File: src/rtl/panel_pkg.sv
// Types and width helpers shared across the LED-panel reset and control blocks.
package panel_pkg;

  typedef enum logic [1:0] {
    HOLD,
    WAIT,
    DONE,
    FAULT
  } seq_state_t;

  localparam int unsigned MAX_STAGES = 8;

  // Index/counter width that never collapses to zero bits.
  function automatic int unsigned width_of(input int unsigned n);
    return (n > 1) ? $clog2(n) : 1;
  endfunction

endpackage

File: src/rtl/reset_sequencer.sv
// Releases panel subsystems from reset one at a time, each after the previous reports ready,
// and latches a fault when a stage never readies or drops ready after release.
module reset_sequencer
  import panel_pkg::*;
#(
  parameter int unsigned NUM_STAGES     = 4,
  parameter int unsigned HOLD_CYCLES    = 16,
  parameter int unsigned TIMEOUT_CYCLES = 1024
) (
  input  logic                            clk,
  input  logic                            rst,
  input  logic [NUM_STAGES-1:0]           stage_ready,
  output logic [NUM_STAGES-1:0]           stage_rst,
  output logic                            all_ready,
  output logic                            fault,
  output logic [width_of(NUM_STAGES)-1:0] fault_stage
);

  localparam int unsigned IDXW = width_of(NUM_STAGES);
  localparam int unsigned CNTW =
    width_of((HOLD_CYCLES > TIMEOUT_CYCLES) ? HOLD_CYCLES : TIMEOUT_CYCLES);

  localparam logic [CNTW-1:0] HOLD_LAST = CNTW'(HOLD_CYCLES - 1);
  localparam logic [CNTW-1:0] TO_LAST   = CNTW'(TIMEOUT_CYCLES - 1);
  localparam logic [IDXW-1:0] LAST_IDX  = IDXW'(NUM_STAGES - 1);

  seq_state_t      state;
  logic [CNTW-1:0] count;
  logic [IDXW-1:0] index;

  logic            loss;
  logic [IDXW-1:0] loss_idx;

  // Stages 0..k released, everything above k still held.
  function automatic logic [NUM_STAGES-1:0] released_upto(input logic [IDXW-1:0] k);
    logic [NUM_STAGES-1:0] v;
    v = '0;
    for (int unsigned j = 0; j < NUM_STAGES; j++) begin
      v[j] = (j > 32'(k));
    end
    return v;
  endfunction

  // Lowest already-ready stage that has dropped its ready.
  always_comb begin
    loss     = 1'b0;
    loss_idx = '0;
    for (int unsigned j = 0; j < NUM_STAGES; j++) begin
      if (!loss && !stage_ready[j] &&
          (state == DONE || (state == WAIT && j < 32'(index)))) begin
        loss     = 1'b1;
        loss_idx = IDXW'(j);
      end
    end
  end

  always_ff @(posedge clk) begin
    if (rst) begin
      state       <= HOLD;
      count       <= '0;
      index       <= '0;
      stage_rst   <= '1;
      all_ready   <= 1'b0;
      fault       <= 1'b0;
      fault_stage <= '0;
    end else begin
      if (count != '1) begin
        count <= count + CNTW'(1);
      end
      case (state)
        HOLD: begin
          if (count == HOLD_LAST) begin
            state     <= WAIT;
            count     <= '0;
            index     <= '0;
            stage_rst <= released_upto('0);
          end
        end
        WAIT: begin
          if (loss) begin
            state       <= FAULT;
            stage_rst   <= '1;
            fault       <= 1'b1;
            fault_stage <= loss_idx;
          end else if (stage_ready[index]) begin
            if (index == LAST_IDX) begin
              state     <= DONE;
              all_ready <= 1'b1;
            end else begin
              index     <= index + IDXW'(1);
              count     <= '0;
              stage_rst <= released_upto(index + IDXW'(1));
            end
          end else if (count == TO_LAST) begin
            state       <= FAULT;
            stage_rst   <= '1;
            fault       <= 1'b1;
            fault_stage <= index;
          end
        end
        DONE: begin
          if (loss) begin
            state       <= FAULT;
            stage_rst   <= '1;
            all_ready   <= 1'b0;
            fault       <= 1'b1;
            fault_stage <= loss_idx;
          end
        end
        default: begin
          stage_rst <= '1;
          all_ready <= 1'b0;
        end
      endcase
    end
  end

endmodule

File: config.mk
export PLATFORM = ihp-sg13g2
export DESIGN_NAME = reset_sequencer
export DESIGN_NICKNAME = d
export VERILOG_FILES = /design/src/rtl/panel_pkg.sv /design/src/rtl/reset_sequencer.sv
export SDC_FILE = /design/constraint.sdc
export NUM_CORES = 1
export LEC_CHECK = 0
export BUFFER_PORTS_ARGS = -buffer_cell sg13g2_buf_2
export CAP_MARGIN = 20
export CORE_MARGIN = 18
export CORE_UTILIZATION = 35
export DETAILED_ROUTE_END_ITERATION = 8
export REMOVE_ABC_BUFFERS = 1
export SYNTH_ARGS = -nofsm -noshare
export SYNTH_HDL_FRONTEND = slang
export SYNTH_SLANG_ARGS = --single-unit
export TNS_END_PERCENT = 20
File: constraint.sdc
create_clock -name clk -period 2 [get_ports clk]
set_input_delay 0.2 -clock clk [delete_from_list [all_inputs] [get_ports clk]]
set_output_delay 0.2 -clock clk [all_outputs]
set_load 0.01 [all_outputs]
==> results_dict.tcl, run 1 <==
set metrics [dict create \
    status "completed" \
    synth_seq_cells 22 \
    crit_start "state[1]" \
    worstSetupEndpointType "flip-flop" \
    critPathTopFamily "compound AO/OA/AOI/OAI gates" \
    dieArea_mm2 0.01453 \
    grt_max_degree 9 \
    crit_cells 6 \
    grt_pass1_wl_um 6955 \
    startpoint_type "flip-flop" \
    io_pins 14 \
    synth_flop_cell "dfrbpq_1" \
    final_max_slew_viol_count 0 \
    die_height_um 120.5 \
    fp.dieW_um 120.5 \
    reg2reg_depth 6 \
    netlist_top_cells_count "23 x a21oi_1, 22 x dfrbpq_1, 16 x o21ai_1" \
    cts_buffer_depth 2 \
    antenna_found_initial 0 \
    worstMarginPinSlew_ns 0.4115 \
    overflow 0 \
    cp.required_ns 2.06 \
    clock_latency_ns 0.19 \
    cp.arrival_ns 1.67 \
    grt_pass1_vias 1216 \
    drv_fanout 0 \
    period_share_pct 80.21 \
    postRouteAntennaNets 0 \
    period_minus_slack_ns 1.604 \
    wl_per_cell_um 20.62 \
    clock_sinks 22 \
    synthCells 167 \
    htree_levels 2 \
    hold_class "in2reg" \
    grt_setup_unrepaired "no" \
    post_cts_resized 0 \
    timing.rr.start "state[1]" \
    critPathBufInv 0 \
    fmax_mhz 623.4 \
    path_cells "nor2_1 > a22oi_1 > nand2_1 > a221oi_1 > nand3b_1 > a21oi_1" \
    hold_buffers 0 \
    vias_per_cell 6.082 \
    yosysSeqAreaShare_pct 43.11 \
    cts_made_buffers 5 \
    yosysTopAreaCell "dfrbpq_1" \
    endpoint "state[1]" \
    critPathMaxStageDelay_ns 0.41 \
    synth_top_area_share_pct 43.11 \
    maxCapViolCount 0 \
    ir_worst_vdd_uv 2727 \
    area.growth.synth_to_final_pct 13.14 \
    clkTransAtPathRegs_ns 0.04 \
    syn-cell-area_mm2 0.002500 \
    total_power_w 0.0008211 \
    max_slew_margin_pct 83.59 \
    setup_viol 0 \
    skew_ns 0.002019 \
    core_area_mm2 0.006985 \
    rrSetupSlack_ns 0.40 \
    track_usage_pct 4.285 \
    tap_cells 0 \
    dp_hpwl_um 3310 \
    powerDensity_mw_per_mm2 290.3 \
    cts_tree "built" \
    hold_ws_ns 0.1820 \
    antenna_cells 0 \
    final_cell_area_mm2 0.002829 \
    fin_tns_setup_ns 0 \
    synth.distinct_cells 28 \
    yosys_warnings 1 \
    ys_top_cells_by_area "dfrbpq_1 43%, a21oi_1 8.3%, o21ai_1 5.8%" \
    cts-root-buf "buf_4" \
    dr.pass1.iters 4 \
    place_congestion 0.5008 \
    drive_gt1_share_pct 10.63 \
    final_nets 213 \
    fp-row-count 22 \
    leakage_nw 267.6 \
    hold_violations 0 \
    crit_fanout 8 \
    fill_cells 449 \
    final_cells 207 \
    critPathKind "reg2reg" \
    wirelength_um 4268 \
    r2r_end "state[1]" \
    cts_setup_buffers 0 \
    drc 0 \
    syn_avg_cell_area_um2 14.97 \
    cp_slowest_cell "a221oi_1" \
    post-synth-top-count-cell "a21oi_1" \
    start_util_pct 35.79 \
    vias 1259 \
    drt_iter0_drc 87 \
    dpl-instance-area_mm2 0.002745 \
    port_buffers 13 \
    dp.cells 200 \
]
[state kept, by name (all words and copies together), names as in the netlist]
signal,count
all_ready,1
stage_rst,4
index,2
state,2
fault_stage,2
fault,1
count,10
[where the power goes]
group          internal, W   total, W  switching (W)
clock network    0.0000951   0.000191      0.0000960
logic            0.0000154  0.0000389      0.0000234
registers         0.000588   0.000591     0.00000298
[how the worst min path moves through the flow]
stage                         startpoint             end  cells past startpoint
after detailed placement  fault_stage[0]  fault_stage[0]                      2
after CTS                            rst        state[1]                      2
after floorplan                      rst           fault                      1
final                                rst        index[1]                      2
after global placement    fault_stage[0]  fault_stage[0]                      2
after global routing                 rst        state[1]                      2
[cells in the final DEF, fill, tap and decap left out, types with 2 or more instances in the layout]
| master | synthesis | final |
|---|---|---|
| dfrbpq_1 | 22 | 22 |
| inv_1 | 11 | 13 |
| nor3_1 | 3 | 3 |
| a22oi_1 | 2 | 2 |
| nand2_1 | 10 | 10 |
| and2_1 | 6 | 6 |
| nand3b_1 | 5 | 5 |
| buf_1 | 2 | 5 |
| nand2b_1 | 5 | 5 |
| nand4_1 | 7 | 7 |
| nor2_1 | 13 | 13 |
| mux2_1 | 4 | 4 |
| o21ai_1 | 16 | 16 |
| a221oi_1 | 4 | 4 |
| a21o_1 | 7 | 7 |
| tiehi | 1 | 22 |
| buf_2 | 2 | 13 |
| xnor2_1 | 3 | 3 |
| nor2b_1 | 7 | 7 |
| buf_4 | 2 | 5 |
| a21oi_1 | 23 | 23 |
| nand3_1 | 5 | 5 |
| nor3_2 | 2 | 2 |
[routing by layer]
metal   vias to the layer above  track usage [%]  wire length, um  part of all wire, %
Metal1                      667                -                -                    -
Metal2                      546            11.62             2345                   55
Metal3                       46            6.186             1730                   41
Metal5                        -                0                0                    0
Metal4                        0                0              193                  4.5
[stage by stage]
step | setup WS [ns] | utilization [%]
final | 0.3959 | 40.49
after global routing | 0.2765 | 40.49
after CTS | 0.4313 | 40.49
after detailed placement | 0.4610 | 39.30
after global placement | 0.3857 | 39.30
after floorplan | 0.7192 | -
[area by class of cell]
type / instances / area, um2 / area share [%]
clock buffers: 5 / 72.58 / 2.566
clock inverters: 2 / 10.89 / 0.3849
inverters: 11 / 59.88 / 2.117
multi-input cells: 127 / 1294 / 45.73
flip-flops and latches: 22 / 1078 / 38.10
tie cells: 22 / 159.7 / 5.645
repair buffers: 18 / 154.2 / 5.452
[logic make-up (layout without fill, tap and decap cells)]
family	after synthesis	in the layout	synth area share (%)
mux	4	4	2.903
other cells	1	22	0.2903
buf+inv	17	36	4.862
flops	22	22	43.11
simple gates	67	67	25.62
xor+xnor	4	4	2.322
compound gates	52	52	20.90
No activity file was read; power rests on OpenSTA's default activity.
==> inputs of run 2 (changes only) <==
clock period = 1.4 ns   (was 2 ns; I/O delays follow)
==> run 2 against run 1 <==
Effect of this change:
- sequential power increased by 43%
- sequential share of layout area decreased by 1.5 points
- register-to-register slack got worse by 0.28 ns
- via count increased by 3.1%
- critical path depth increased by 1
- die area unchanged
- clock power increased by 40%
- non-clock buffer count increased by 15
- global-route usage about the same
- setup slack got worse by 0.28 ns
- clock skew about the same
- count of clock-buffer cells in the layout unchanged
- highest routed layer unchanged
==> results_dict.tcl, run 2 (synthesis results as in run 1) <==
set metrics [dict create \
    leakage_nw 260.0 \
    ir_worst_vdd_uv 3314 \
    wl_per_cell_um 19.29 \
    cts-root-buf "buf_4" \
    critPathBufInv 1 \
    port_buffers 13 \
    powerDensity_mw_per_mm2 396.1 \
    critPathTopFamily "compound AO/OA/AOI/OAI gates" \
    final_nets 228 \
    period_minus_slack_ns 1.286 \
    tap_cells 0 \
    clock_sinks 22 \
    status "completed" \
    vias_per_cell 5.847 \
    cts_made_buffers 5 \
    critPathKind "reg2reg" \
    cp.required_ns 1.46 \
    final_cell_mix "23 x a21oi_1, 22 x tiehi, 20 x dfrbpq_1" \
    reg_top3 "count x10, stage_rst x4" \
    hold_class "in2reg" \
    grt_max_degree 9 \
    area.growth.synth_to_final_pct 18.29 \
    fp-row-count 22 \
    vias 1298 \
    largest_reg_flops 10 \
    cp.arrival_ns 1.35 \
    cp_slowest_cell "dfrbpq_2" \
    grt_pass1_vias 1236 \
    postRouteAntennaNets 0 \
    utilization_pct 42.34 \
    worstMarginPinSlew_ns 0.2371 \
    track_usage_pct 4.242 \
    switching_share_pct 14.52 \
    cts_buffer_depth 2 \
    p_seq_share_pct 72.1 \
    core_area_mm2 0.006985 \
    dr.pass1.iters 4 \
    p_switching_w 0.0001701 \
    antenna_cells 0 \
    crit_fanout 8 \
    drc 0 \
    path_cells "nor2_1 > a22oi_1 > a221oi_1 > and2_2 > a21o_1 > buf_4 > a21oi_1" \
    dp.cells 212 \
    critPathMaxStageDelay_ns 0.22 \
    place_congestion 0.4608 \
    combPwrFrac_pct 5.1 \
    drive_gt1_share_pct 13.06 \
    overflow 0 \
    hold_buffers 0 \
    final_max_slew_viol_count 0 \
    max_slew_margin_pct 90.54 \
    fmax_mhz 777.5 \
    layout_commonest_cell "a21oi_1" \
    total_power_w 0.001171 \
    hold_violations 0 \
    p_int_w 0.001001 \
    fp.dieW_um 120.5 \
    io_pins 14 \
    final_cells 222 \
    die_height_um 120.5 \
    grt_setup_unrepaired "no" \
    fin_tns_setup_ns 0 \
    grt_pass1_wl_um 6897 \
    drv_fanout 0 \
    cts_tree "built" \
    worstSetupEndpointType "flip-flop" \
    drt_iter0_drc 130 \
    period_share_pct 91.87 \
    clkTransAtPathRegs_ns 0.04 \
    fill_cells 453 \
    startpoint_type "flip-flop" \
    clock_latency_ns 0.19 \
    top_register "count" \
    start_util_pct 35.79 \
    antenna_found_initial 0 \
    skew_ns 0.002495 \
    setup_viol 0 \
    p_clk_share_pct 22.8 \
    htree_levels 2 \
    maxCapViolCount 0 \
    dp_hpwl_um 3462 \
    dieArea_mm2 0.01453 \
    wirelength_um 4283 \
]
[run 2: cell types whose count changed in the layout (fill, tap and decap cells not counted), moves of 2 or more]
cell | previous run | this run
dfrbpq_2 | 0 | 2
buf_1 | 5 | 17
dfrbpq_1 | 22 | 20
buf_2 | 13 | 15
[run 2: timing repair]
action                     4_1_cts  5_1_grt
setup buffers                    0        3
setup endpoints to repair        0       15
gates resized for setup          0        5
[run 2: per-layer routing]
metal | vias up | track usage [%] | wire length [um]
Metal3 | 40 | 6.286 | 1683
Metal4 | 0 | 0 | 202
Metal2 | 556 | 11.29 | 2397
Metal5 | - | 0 | 0
Metal1 | 702 | - | -
[run 2: path summary, 6_finish.rpt]
check / slack (ns) / to / depth (start not counted) / start
max: 0.11 / count[1] / 7 / state[1]
min: 0.12 / all_ready / 2 / rst
min reg2reg: 0.30 / fault / 2 / fault
max reg2reg: 0.11 / count[1] / 7 / state[1]
[run 2: worst register-to-register path: cells and delay by family (launching register included)]
| family | cells | stage delay (ns) |
|---|---|---|
| flops | 1 | 0.22 |
| buf+inv | 1 | 0.12 |
| compound gates | 4 | 0.56 |
| simple gates | 2 | 0.27 |
[run 2: power groups by stage]
stage	Combinational [W]	Clock, W	Sequential (W)
floorplan	0.0000363	0	0.000854
global route	0.0000666	0.000304	0.000844
detailed placement	0.0000571	0	0.000855
global placement	0.0000575	0	0.000854
CTS	0.0000573	0.000279	0.000844
finish	0.0000595	0.000267	0.000845
[run 2: cell type report]
cell class                 instances  area [um2]  share of cell area [%]
clock buffer                       5       72.58                   2.454
clock inverter                     2       10.89                  0.3681
inverter                          11       59.88                   2.025
multi-input combinational        127        1299                   43.93
sequential                        22        1081                   36.56
tie                               22       159.7                   5.399
timing repair buffer              33       274.0                   9.264
[run 2: per-stage QoR]
step	setup WS [ns]	hold slack, ns	instance area, um2
after floorplan	0.1192	0.1927	2591
after global placement	0.07831	0.2844	2836
after detailed placement	0.07817	0.2870	2836
after CTS	0.06662	0.1156	2919
after global routing	0.002633	0.1271	2957
final	0.1138	0.1235	2957
